### src/rtl/aes_key_sched_ctrl.sv
// AES-128 key expansion sequencer: streams round keys 0..10 over valid/ready, sharing one external SubWord port.
// Optional AES_KEY_STORE_EN adds an 11-entry round-key store with a combinational read port.

module round_cf (
  input  logic [3:0]  r,
  output logic [31:0] rcon
);
  always_comb begin
    rcon = '0;
    case (r)
      4'd1:    rcon = 32'h01000000;
      4'd2:    rcon = 32'h02000000;
      4'd3:    rcon = 32'h04000000;
      4'd4:    rcon = 32'h08000000;
      4'd5:    rcon = 32'h10000000;
      4'd6:    rcon = 32'h20000000;
      4'd7:    rcon = 32'h40000000;
      4'd8:    rcon = 32'h80000000;
      4'd9:    rcon = 32'h1b000000;
      4'd10:   rcon = 32'h36000000;
      default: rcon = '0;
    endcase
  end
endmodule

module aes_key_sched_ctrl #(
  parameter int SUB_LAT = 0,
  parameter int NUM_WORDS = 4
) (
  input  logic         clk,
  input  logic         rst,
  input  logic         start,
  input  logic [127:0] key_in,
  output logic         busy,
  output logic         rk_valid,
  input  logic         rk_ready,
  output logic [3:0]   rk_round,
  output logic [127:0] rk_out,
  output logic         done,
  output logic [31:0]  sub_in,
  input  logic [31:0]  sub_out
`ifdef AES_KEY_STORE_EN
  ,
  input  logic [3:0]   rk_rd_addr,
  output logic [127:0] rk_rd_data
`endif
);

  generate
    if (SUB_LAT != 0 && SUB_LAT != 1) begin : g_bad_lat
      $error("aes_key_sched_ctrl: SUB_LAT must be 0 or 1");
    end
  endgenerate

  typedef enum logic [1:0] {IDLE, OUT, SUB} state_t;
  state_t state;

  logic [3:0]                      nxt_r;
  logic [31:0]                     rcon, t;
  logic [NUM_WORDS-1:0][31:0]      w_cur, w_nxt;
  logic                            hs;

  assign hs    = rk_valid & rk_ready;
  assign nxt_r = rk_round + 4'd1;
  assign w_cur = rk_out;
  assign t     = sub_out ^ rcon;

  round_cf u_rcon (.r(nxt_r), .rcon(rcon));

  // w0 lives in the top word; each following word chains off the freshly computed previous one
  assign w_nxt[NUM_WORDS-1] = w_cur[NUM_WORDS-1] ^ t;
  generate
    for (genvar i = NUM_WORDS-2; i >= 0; i--) begin : g_chain
      assign w_nxt[i] = w_cur[i] ^ w_nxt[i+1];
    end
  endgenerate

  assign sub_in = (state == IDLE) ? 32'h0 : {rk_out[23:0], rk_out[31:24]};

  always_ff @(posedge clk) begin
    if (rst) begin
      state    <= IDLE;
      busy     <= 1'b0;
      rk_valid <= 1'b0;
      done     <= 1'b0;
      rk_round <= '0;
      rk_out   <= '0;
    end else begin
      done <= 1'b0;
      case (state)
        IDLE: if (start) begin
          rk_out   <= key_in;
          rk_round <= '0;
          state    <= OUT;
          busy     <= 1'b1;
          rk_valid <= 1'b1;
        end
        OUT: if (hs) begin
          if (rk_round == 4'd10) begin
            state    <= IDLE;
            busy     <= 1'b0;
            rk_valid <= 1'b0;
            done     <= 1'b1;
          end else if (SUB_LAT == 0) begin
            rk_out   <= w_nxt;
            rk_round <= nxt_r;
          end else begin
            // registered S-box captures sub_in on this edge; its result is used from SUB
            state    <= SUB;
            rk_valid <= 1'b0;
          end
        end
        SUB: begin
          rk_out   <= w_nxt;
          rk_round <= nxt_r;
          state    <= OUT;
          rk_valid <= 1'b1;
        end
        default: begin
          state    <= IDLE;
          busy     <= 1'b0;
          rk_valid <= 1'b0;
        end
      endcase
    end
  end

`ifdef AES_KEY_STORE_EN
  logic [10:0][127:0] store;

  always_ff @(posedge clk) begin
    if (rst || (state == IDLE && start)) store <= '0;
    else if (hs) store[rk_round] <= rk_out;
  end

  always_comb begin
    rk_rd_data = '0;
    for (int i = 0; i < 11; i++)
      if (rk_rd_addr == 4'(i)) rk_rd_data = store[i];
  end
`endif

endmodule

### config.mk
export PLATFORM = ihp-sg13g2
export DESIGN_NAME = aes_key_sched_ctrl
export DESIGN_NICKNAME = d
export VERILOG_FILES = /design/src/rtl/aes_key_sched_ctrl.sv
export SDC_FILE = /design/constraint.sdc
export NUM_CORES = 1
export LEC_CHECK = 0
export BUFFER_PORTS_ARGS = -buffer_cell sg13g2_buf_2
export CAP_MARGIN = 15
export CORE_MARGIN = 17
export CORE_UTILIZATION = 28
export CTS_CLUSTER_DIAMETER = 60
export CTS_CLUSTER_SIZE = 4
export DETAILED_ROUTE_END_ITERATION = 6
export SYNTH_ARGS = -nofsm -noshare
export SYNTH_HDL_FRONTEND = slang
export SYNTH_SLANG_ARGS = --single-unit
### constraint.sdc
create_clock -name clk -period 3.45 [get_ports clk]
set_input_delay 0.69 -clock clk [delete_from_list [all_inputs] [get_ports clk]]
set_output_delay 0.69 -clock clk [all_outputs]
set_load 0.01 [all_outputs]
Yosys cells after proc, flatten, opt, wreduce, memory -nomap -nowiden --
Memories as Yosys holds them, arrays and structs flattened. Cells that the tools add are included.
Cells by class: $add $sub $neg 1, equal/unequal tests 7, muxes and demuxes 19, bitwise gates (word level) 9, reductions and logical operators 6
Operators with widths (number):
- 128-bit 2-to-1 mux | 3
- 128-bit one-hot mux with 3 select lines | 1
- 32-bit XOR | 5
- 32-bit 2-to-1 mux | 1
- 4-bit 2-to-1 mux | 3
- 4-bit one-hot mux with 3 select lines | 1
- 2-bit != test (second input constant) | 4
- 4-bit AND reduction | 2
- 2-bit 2-to-1 mux | 3
- 1-bit one-hot mux with 3 select lines | 2
- 2-bit one-hot mux with 3 select lines | 1
- 4-bit by 1-bit adder with 4-bit output (second input constant) | 1
- 4-bit equality test (second input constant) | 1
- 1-bit 2-to-1 mux | 4
- 1-bit NOT | 3
- 3-bit AND reduction | 1
- 3-bit nonzero test | 1
- 3-bit OR reduction | 1
- 2-bit by 1-bit equality test with 1-bit output (second input constant) | 1
- 2-bit equality test (second input constant) | 1
- 2-bit zero test | 1
- 1-bit bitwise AND | 1
Storage, ports and cells: bits in registers 137, memory bits (read-only) 128, input bits 164, logic and storage cells 49, memories 1
Memory list:
- (no name shown) | words 16, width 8, read ports 1, clocked after memory_dff 0, wr ports 0, line 10 | case (r)

Depth between registers and ports, before layout --
Gate-level depths: netlist of the first run. An unclocked memory read counts as a cell.
depth after elaboration 10, mapped depth 9, mapped depth without buffers 5

Hierarchy --
From an unflattened synthesis of the first run, not the netlist that was laid out.
Unflattened totals: cells, all modules 1081, area, all modules 16537.0 um2
Modules (own cells, without submodules):
- aes_key_sched_ctrl | times used 1, cells an instance 1036, area an instance 16157.9 um2, sequential area each 6564.5 um2
- round_cf | times used 1, cells an instance 45, area an instance 379.2 um2, sequential area each 0.0 um2

Least setup slack after synthesis of the first run --
No wires, ideal clock.
path type register to output, start register, netlist name busy, end output sub_in[10], arrival 0.861 ns, required time 2.760 ns, setup slack 1.899 ns, cell stages (with the launch flop) 6, path through dfrbpq_1 buf_4 buf_2 buf_1 buf_1 and2_1
RTL lines:
- to (decl) | line 40 | output logic [31:0] sub_in,

==> results of run 1 <==
worst max-delay path, delay by kind of cell, from the launching register on:
kind	cells	cell delay [ns]
flops	1	0.23
simple gates	1	0.12
buf+inv	5	0.89
final timing paths:
kind	from	end	slack, ns	depth (start not counted)
worst max-delay path	busy	sub_in[14]	1.14	6
worst min-delay path	rk_out[70]	rk_out[70]	0.32	2
worst max register to register	busy	rk_out[5]	1.38	8
worst min register to register	rk_out[70]	rk_out[70]	0.32	2
through the flow:
stage	util	setup slack, ns	power, mW	instance area [µm²]	hold WS, ns
2_1_floorplan	-	1.90	2.80	16700	0.317
3_3_place_gp	0.352	1.24	3.11	19500	0.311
3_5_place_dp	0.352	1.19	3.12	19500	0.319
4_1_cts	0.380	1.02	5.13	21000	0.327
5_1_grt	0.380	0.878	5.30	21000	0.345
6_report	0.380	1.14	5.11	21000	0.323
area by class of cell:
cell class	instances	area, µm²
tie	134	973
timing repair buffer	444	3820
multi-input combinational	783	8110
fill	3634	34400
sequential	134	6560
clock buffer	49	1500
inverter	8	43.5
clock inverter	6	32.7
layer usage:
metal   part of all wire  wire (µm)  GRT usage
Metal5           0.00035         17          0
Metal4             0.025       1210   0.000466
Metal3              0.45      22200      0.138
Metal2              0.52      25400      0.205
kinds of logic (layout without fill, tap and decap cells):
logic type | after synthesis | after routing | synth area share
xor gates and xnor gates | 105 | 105 | 0.0966
buffers and inverters | 96 | 507 | 0.0698
other | 1 | 134 | 0.000460
muxes | 10 | 10 | 0.0115
and+or+nand+nor | 330 | 330 | 0.188
DFF | 134 | 134 | 0.416
AOI/OAI and AO/OA | 338 | 338 | 0.217
power by group through the flow:
stage          registers (mW)  clock network [mW]  logic [mW]
2_1_floorplan            2.37                   0       0.435
3_3_place_gp             2.36                   0       0.743
3_5_place_dp             2.37                   0       0.755
4_1_cts                  2.35                2.02       0.758
5_1_grt                  2.36                2.10       0.835
6_report                 2.35                2.00       0.758
cell usage in the layout, fill, tap and decap left out, types with 3 or more instances in the layout:
cell               n
sg13g2_o21ai_1    73
sg13g2_and2_1     62
sg13g2_inv_1      14
sg13g2_or3_1       4
sg13g2_nand2b_1   13
sg13g2_nor2b_2     3
sg13g2_nor2b_1    28
sg13g2_and4_1     27
sg13g2_dfrbpq_1  134
sg13g2_a22oi_1    92
sg13g2_nor2_1     70
sg13g2_mux2_1     10
sg13g2_buf_8      33
sg13g2_nor3_1     31
sg13g2_nand2_1    70
sg13g2_tiehi     134
sg13g2_buf_1     113
sg13g2_xnor2_1    71
sg13g2_nand3_1     5
sg13g2_a221oi_1   33
sg13g2_buf_2     331
sg13g2_xor2_1     34
sg13g2_nor4_1      4
sg13g2_buf_16     16
sg13g2_a21oi_1   137
sg13g2_or4_1       5
state kept, by name, summed over array words and instances, names as in the netlist:
name,flops
rk_out,128
rk_round,4
busy,1
done,1
==> impl_metrics.env, run 1 <==
export IMPL_outcome="finished, violations left"
export IMPL_failed_checks="fanout limit"
export IMPL_pre_repair_dr_iteration_count=5
export IMPL_cts_buffer_depth=3
export IMPL_cp_data_required_time_ns=2.76
export IMPL_wl_per_cell_um=31.4
export IMPL_htree_num_levels=5
export IMPL_io_buffer_count=330
export IMPL_grt_setup_unrepaired="no"
export IMPL_grt_util_all_layers=0.0843
export IMPL_final_hold_viol_count=0
export IMPL_clk_pin_slew_worst_paths_ns=0.03
export IMPL_critical_path_slowest_cell="sg13g2_dfrbpq_1"
export IMPL_total_of_cells_resized_after_clock_tree_synthesis=0
export IMPL_crit_arrival_ns=1.62
export IMPL_n_tap_cell=0
export IMPL_cellPowerDensity_mw_per_mm2=243
export IMPL_power_sequential_fraction=0.460
export IMPL_post_synth_most_frequent_cells="sg13g2_a21oi_1, sg13g2_dfrbpq_1, sg13g2_a22oi_1"
export IMPL_grt_pass1_wl_um=70800
export IMPL_cts_buffers_inserted=49
export IMPL_synth_seq_area_share=0.416
export IMPL_cts_sinks=134
export IMPL_timing_worst_slew_pin_value_ns=0.648
export IMPL_leakage_component_of_the_power_nw=2250
export IMPL_number_of_max_fanout_violations_in_the_final_report=1
export IMPL_cts_setup_buffers=0
export IMPL_remaining_drc_errors=0
export IMPL_cpMostUsedCell="sg13g2_buf_1"
export IMPL_crit_path_start_kind="flop"
export IMPL_ys_ff_latch=134
export IMPL_detailedRoute_firstIterationViolations=635
export IMPL_floorplan_rows=62
export IMPL_post_route_min_period_ns=2.31
export IMPL_fin_nets=1718
export IMPL_netlist_cell_type_count=36
export IMPL_p_sw_frac=0.224
export IMPL_core_area_mm2=0.0555
export IMPL_place_hpwl_um=39700
export IMPL_peakVddDrop_v=0.00383
export IMPL_p_comb_frac=0.148
export IMPL_fin_skew_ns=0.00508
export IMPL_finalSetupViolations=0
export IMPL_fmax_mhz=432
export IMPL_cts_hold_repair_buffers=0
export IMPL_syn_area_mm2=0.0158
export IMPL_clockPowerShare=0.391
export IMPL_insertion_delay_ns=0.37
export IMPL_boundaryPins=331
export IMPL_tritoncts="built"
export IMPL_drive_above_1_share=0.249
export IMPL_placed_instances=1503
export IMPL_layoutNonFillerInstCount=1558
export IMPL_die_y_um=271
export IMPL_growth_of_design_area_from_synthesis_to_finish_pct=33.4
export IMPL_globalplace_congestion=0.598
export IMPL_die_area_mm2=0.0737
export IMPL_n_antenna_cell=0
export IMPL_min_delay_path_class="reg2reg"
export IMPL_routed_via_count=9201
export IMPL_endpoint_kind="output port"
export IMPL_max_cap_violations=0
export IMPL_crit_chain="buf_1 -> buf_1 -> buf_1 -> buf_1 -> and2_1 -> buf_2"
export IMPL_first_global_vias=9219
export IMPL_route_antenna_remaining_nets=0
export IMPL_timing_setup_critical_path_class="reg2out"
export IMPL_routed_via_density=5.91
export IMPL_library_cell_occupying_the_most_area_in_the_post_synthesis_netlist="sg13g2_dfrbpq_1"
export IMPL_final_min_period_over_clock_period=0.671
export IMPL_grt_antenna_before_repair=0
export IMPL_synthesis_area_per_instance_um2=15.6
export IMPL_cells_after_synthesis=1014
export IMPL_net_sw_power_mw=1.14
export IMPL_wl_um=48900
export IMPL_synth_ff_type="sg13g2_dfrbpq_1"
export IMPL_synth_area_top_cells="sg13g2_dfrbpq_1, sg13g2_a21oi_1, sg13g2_xnor2_1"
export IMPL_crit_path_max_incr_delay_ns=0.23
export IMPL_largest_net_degree_at_the_start_of_global_routing=17
export IMPL_initial_standard_cell_utilization_of_the_core=0.285
export IMPL_synth_top_cell_area_share=0.416
export IMPL_timing_max_transition_violations_final=0
export IMPL_internal_power_mw=3.96
export IMPL_fin_tns_setup_ns=0
export IMPL_root_buffer="sg13g2_buf_8"
export IMPL_yosysWarnings=1
export IMPL_path_max_fanout=8
export IMPL_grt_overflow_total=0
export IMPL_slew_headroom=0.742
export IMPL_die_w_um=271
export IMPL_synth_most_common_cell="sg13g2_a21oi_1"
(Power assumes the default switching activity.)
==> run 2, diff against run 1 <==
- ABC_AREA: not set -> 1
- clock period: 3.45 -> 2.05 ns (I/O delays scaled with it)
==> impl_metrics.env, run 2 <==
export IMPL_outcome="finished, violations left"
export IMPL_failed_checks="fanout limit"
export IMPL_peakVddDrop_v=0.0155
export IMPL_cellPowerDensity_mw_per_mm2=428
export IMPL_boundaryPins=331
export IMPL_metal3_length_um=20700
export IMPL_registers_top_by_ff_count="rk_out"
export IMPL_detailedRoute_firstIterationViolations=436
export IMPL_syn_area_mm2=0.0147
export IMPL_post_route_min_period_ns=1.86
export IMPL_slew_headroom=0.862
export IMPL_place_hpwl_um=37400
export IMPL_layout_cells_most_common_list="sg13g2_buf_2, sg13g2_a21oi_1, sg13g2_dfrbpq_1, sg13g2_tiehi, sg13g2_nand2_1"
export IMPL_htree_num_levels=5
export IMPL_path_max_fanout=8
export IMPL_n_tap_cell=0
export IMPL_io_buffer_count=330
export IMPL_timing_worst_slew_pin_value_ns=0.346
export IMPL_routed_via_count=8320
export IMPL_cp_num_buf_inv=5
export IMPL_netlist_cell_type_count=31
export IMPL_synth_top_cell_area_share=0.447
export IMPL_growth_of_design_area_from_synthesis_to_finish_pct=37.5
export IMPL_cpMostUsedCell="sg13g2_buf_2"
export IMPL_metal2_wire_length_um=22700
export IMPL_routed_via_density=5.43
export IMPL_drive_above_1_share=0.272
export IMPL_initial_standard_cell_utilization_of_the_core=0.283
export IMPL_globalplace_congestion=0.564
export IMPL_metal4RoutedLength_um=1200
export IMPL_fmax_mhz=539
export IMPL_min_delay_path_class="in2reg"
export IMPL_final_min_period_over_clock_period=0.905
export IMPL_crit_path_max_incr_delay_ns=0.29
export IMPL_route_antenna_remaining_nets=0
export IMPL_insertion_delay_ns=0.37
export IMPL_clk_pin_slew_worst_paths_ns=0.02
export IMPL_finalSetupViolations=0
export IMPL_grt_pass1_wl_um=65000
export IMPL_remaining_drc_errors=0
export IMPL_largest_net_degree_at_the_start_of_global_routing=17
export IMPL_cp_top_family="buffers and inverters"
export IMPL_first_global_vias=8676
export IMPL_yosysWarnings=1
export IMPL_final_hold_viol_count=0
export IMPL_synthesis_area_per_instance_um2=15.0
export IMPL_die_y_um=263
export IMPL_core_area_mm2=0.0518
export IMPL_detailed_place_area_mm2=0.0186
export IMPL_timing_setup_critical_path_class="reg2out"
export IMPL_cts_buffer_depth=3
export IMPL_grt_antenna_before_repair=0
export IMPL_cts_buffers_inserted=49
export IMPL_floorplan_rows=60
export IMPL_cts_setup_buffers=0
export IMPL_largest_register_ff_count=128
export IMPL_n_antenna_cell=0
export IMPL_cells_after_synthesis=978
export IMPL_number_of_max_fanout_violations_in_the_final_report=1
export IMPL_synth_area_top_cells="sg13g2_dfrbpq_1, sg13g2_xnor2_1, sg13g2_a21oi_1"
export IMPL_cp_data_required_time_ns=1.64
export IMPL_fin_nets=1692
export IMPL_timing_max_transition_violations_final=0
export IMPL_crit_chain="buf_4 -> buf_1 -> buf_2 -> nand2_1 -> inv_1 -> buf_2"
export IMPL_final_common_cell="sg13g2_buf_2"
export IMPL_wl_um=44700
export IMPL_max_cap_violations=0
export IMPL_synth_seq_area_share=0.447
export IMPL_root_buffer="sg13g2_buf_8"
export IMPL_post_synth_most_frequent_cells="sg13g2_a21oi_1, sg13g2_dfrbpq_1, sg13g2_nand2_1"
export IMPL_final_design_area_no_fill_mm2=0.0202
export IMPL_ys_ff_latch=134
export IMPL_fin_skew_ns=0.00830
export IMPL_cts_sinks=134
export IMPL_grt_overflow_total=0
export IMPL_critical_path_slowest_cell="sg13g2_dfrbpq_1"
export IMPL_die_area_mm2=0.0691
export IMPL_grt_util_all_layers=0.0834
export IMPL_grt_setup_unrepaired="no"
export IMPL_hold_worst_slack_ns=0.256
export IMPL_endpoint_kind="output port"
export IMPL_fin_tns_setup_ns=0
export IMPL_synth_ff_type="sg13g2_dfrbpq_1"
export IMPL_leakage_component_of_the_power_nw=2080
export IMPL_crit_arrival_ns=1.45
export IMPL_library_cell_occupying_the_most_area_in_the_post_synthesis_netlist="sg13g2_dfrbpq_1"
export IMPL_wl_per_cell_um=29.2
export IMPL_crit_path_start_kind="flop"
export IMPL_die_w_um=263
export IMPL_synth_most_common_cell="sg13g2_a21oi_1"
export IMPL_pre_repair_dr_iteration_count=5
export IMPL_tritoncts="built"
export IMPL_top_regs="rk_out x128, rk_round x4"
-- run 2: path summary, 6_finish.rpt --
check	slack [ns]	startpoint	to	cells after the start
worst max register to register	0.40	busy	rk_out[88]	9
worst max-delay path	0.19	busy	sub_in[2]	6
worst min-delay path	0.26	rst	rk_out[73]	2
worst min register to register	0.33	rk_out[103]	rk_out[103]	2
-- run 2: final cells by class --
class,count,area (µm²)
Timing Repair Buffer,432,3750
Fill cell,3386,31600
Multi-Input combinational cell,676,6790
Clock inverter,6,32.7
Clock buffer,49,1500
Tie cell,134,973
Inverter,101,561
Sequential cell,134,6560
-- run 2: what timing repair did --
item,in CTS,in global routing
hold buffers,0,0
endpoints found under the hold margin,0,0
setup endpoints to repair,0,3
resized for setup,0,1
-- run 2: kinds of logic (layout without fill, tap and decap cells) --
logic type,after synthesis,count (layout),share of synthesized area
AOI/OAI and AO/OA,297,297,0.213
and+or+nand+nor,285,285,0.157
buffers and inverters,167,588,0.0895
DFF,134,134,0.447
xor gates and xnor gates,94,94,0.0930
other,1,134,0.000495
-- run 2: power by group --
group,switching (mW),internal (mW)
Sequential,0.139,3.83
Combinational,0.780,0.571
Clock,0.996,2.32
Total,1.91,6.72
-- run 2: layer usage --
| metal | vias up | GRT usage | part of all wire |
|---|---|---|---|
| Metal2 | 3769 | 0.198 | 0.51 |
| Metal1 | 4364 | - | - |
| Metal3 | 183 | 0.140 | 0.46 |
| Metal5 | - | 0 | 0.00054 |
| Metal4 | 4 | 0.00112 | 0.027 |
-- run 2: through the flow --
step / setup slack [ns] / instances / total power [mW] / utilization
after floorplan: 0.833 / 1111 / 4.76 / -
after global placement: 0.419 / 1477 / 5.33 / 0.360
after detailed placement: 0.373 / 1477 / 5.36 / 0.360
after CTS: 0.0602 / 1532 / 8.71 / 0.389
after global routing: 0.0211 / 1532 / 9.00 / 0.389
final: 0.194 / 1532 / 8.64 / 0.389
==> run 3, diff against run 2 <==
- PLACE_DENSITY: not set -> 0.52
- RECOVER_POWER: not set -> 100
==> impl_metrics.env, run 3 (synthesis gave the netlist of run 2 again) <==
export IMPL_leakage_component_of_the_power_nw=2070
export IMPL_routed_via_density=5.35
export IMPL_core_area_mm2=0.0518
export IMPL_crit_chain="buf_2 -> buf_1 -> buf_1 -> buf_2 -> nand2_1 -> inv_1 -> buf_1"
export IMPL_initial_standard_cell_utilization_of_the_core=0.283
export IMPL_place_worst_setup_slack_ns=0.375
export IMPL_utilization=0.383
export IMPL_layout_cells_most_common_list="sg13g2_buf_1, sg13g2_buf_2, sg13g2_a21oi_1"
export IMPL_final_common_cell="sg13g2_buf_1"
export IMPL_wl_um=44300
export IMPL_busiest_layer="Metal2"
export IMPL_number_of_max_fanout_violations_in_the_final_report=1
export IMPL_grt_util_all_layers=0.0837
export IMPL_die_y_um=263
export IMPL_fin_nets=1689
export IMPL_grt_use_metal3=0.150
export IMPL_tritoncts="built"
export IMPL_largest_register_ff_count=128
export IMPL_outcome="finished, violations left"
export IMPL_timing_setup_critical_path_class="reg2out"
export IMPL_final_hold_viol_count=0
export IMPL_metal2_usage=0.188
export IMPL_cts_hold_repair_buffers=0
export IMPL_grt_overflow_total=0
export IMPL_fin_tns_setup_ns=0
export IMPL_wl_per_cell_um=29.0
export IMPL_crit_path_start_kind="flop"
export IMPL_finalSetupViolations=0
export IMPL_n_tap_cell=0
export IMPL_cts_setup_buffers=0
export IMPL_path_max_fanout=8
export IMPL_fmax_mhz=553
export IMPL_cpMostUsedCell="sg13g2_buf_1"
export IMPL_endpoint_kind="output port"
export IMPL_cts_buffers_inserted=49
export IMPL_n_antenna_cell=0
export IMPL_htree_num_levels=5
export IMPL_cts_buffer_depth=3
export IMPL_pre_repair_dr_iteration_count=4
export IMPL_root_buffer="sg13g2_buf_8"
export IMPL_critical_path_slowest_cell="sg13g2_dfrbpq_2"
export IMPL_floorplan_rows=60
export IMPL_routed_via_count=8185
export IMPL_timing_worst_slew_pin_value_ns=0.317
export IMPL_insertion_delay_ns=0.38
export IMPL_min_delay_path_class="in2reg"
export IMPL_first_global_vias=8734
export IMPL_setup_slack_ns=0.241
export IMPL_grt_metal4_usage=0
export IMPL_io_buffer_count=330
export IMPL_cp_data_required_time_ns=1.64
export IMPL_globalplace_congestion=0.577
export IMPL_crit_path_max_incr_delay_ns=0.24
export IMPL_peakVddDrop_v=0.00698
export IMPL_clk_pin_slew_worst_paths_ns=0.03
export IMPL_hold_worst_slack_ns=0.246
export IMPL_place_hpwl_um=37400
export IMPL_top_regs="rk_out x128, rk_round x4"
export IMPL_boundaryPins=331
export IMPL_drive_above_1_share=0.164
export IMPL_final_min_period_over_clock_period=0.883
export IMPL_die_w_um=263
export IMPL_crit_arrival_ns=1.40
export IMPL_total_of_cells_resized_after_clock_tree_synthesis=0
export IMPL_route_antenna_remaining_nets=0
export IMPL_max_cap_violations=0
export IMPL_die_area_mm2=0.0691
export IMPL_registers_top_by_ff_count="rk_out"
export IMPL_grt_antenna_before_repair=0
export IMPL_grt_pass1_wl_um=64800
export IMPL_growth_of_design_area_from_synthesis_to_finish_pct=35.2
export IMPL_slew_headroom=0.874
export IMPL_cellPowerDensity_mw_per_mm2=432
export IMPL_remaining_drc_errors=0
export IMPL_timing_max_transition_violations_final=0
export IMPL_cts_sinks=134
export IMPL_fin_skew_ns=0.0181
export IMPL_largest_net_degree_at_the_start_of_global_routing=17
export IMPL_detailedRoute_firstIterationViolations=334
export IMPL_post_route_min_period_ns=1.81
export IMPL_failed_checks="fanout limit"
export IMPL_grt_setup_unrepaired="no"
==> run 3: final timing paths <==
kind / slack, ns / start / depth (start not counted) / endpoint
setup / recovery: 0.24 / busy / 7 / sub_in[19]
hold / removal: 0.25 / start / 3 / busy
setup reg to reg: 0.28 / rk_round[1] / 11 / rk_out[84]
hold reg to reg: 0.31 / rk_out[30] / 2 / rk_out[30]
==> run 3: layout make-up <==
type	instances	area, µm²
fill	3468	32000
multi-input combinational	676	6770
sequential	134	6570
timing repair buffer	429	3430
clock buffer	49	1500
tie	134	973
inverter	101	559
clock inverter	6	32.7
==> run 3: worst max-delay path: cells and delay by family (launching register included) <==
kind | cells | cell delay (ns)
buffers and inverters | 6 | 0.74
and+or+nand+nor | 1 | 0.06
DFF | 1 | 0.24
==> run 3: where the power goes <==
part | internal, mW | total (mW) | switching (mW)
logic | 0.519 | 1.28 | 0.765
registers | 3.83 | 3.96 | 0.135
clock network | 2.32 | 3.31 | 0.988
total | 6.67 | 8.56 | 1.89
==> run 3: metal layers <==
| layer | part of all wire | wire, µm | up-vias |
|---|---|---|---|
| Metal1 | - | - | 4360 |
| Metal2 | 0.49 | 21900 | 3739 |
| Metal3 | 0.49 | 21800 | 86 |
| Metal4 | 0.014 | 642 | 0 |
| Metal5 | 0 | 0 | - |
==> run 3: through the flow <==
stage | cells | total power [mW] | area, µm²
final | 1529 | 8.56 | 19800
after global placement | 1474 | 5.34 | 18600
after global routing | 1529 | 8.94 | 19800
after floorplan | 1111 | 4.76 | 15600
after detailed placement | 1474 | 5.35 | 18600
after CTS | 1529 | 8.69 | 20200
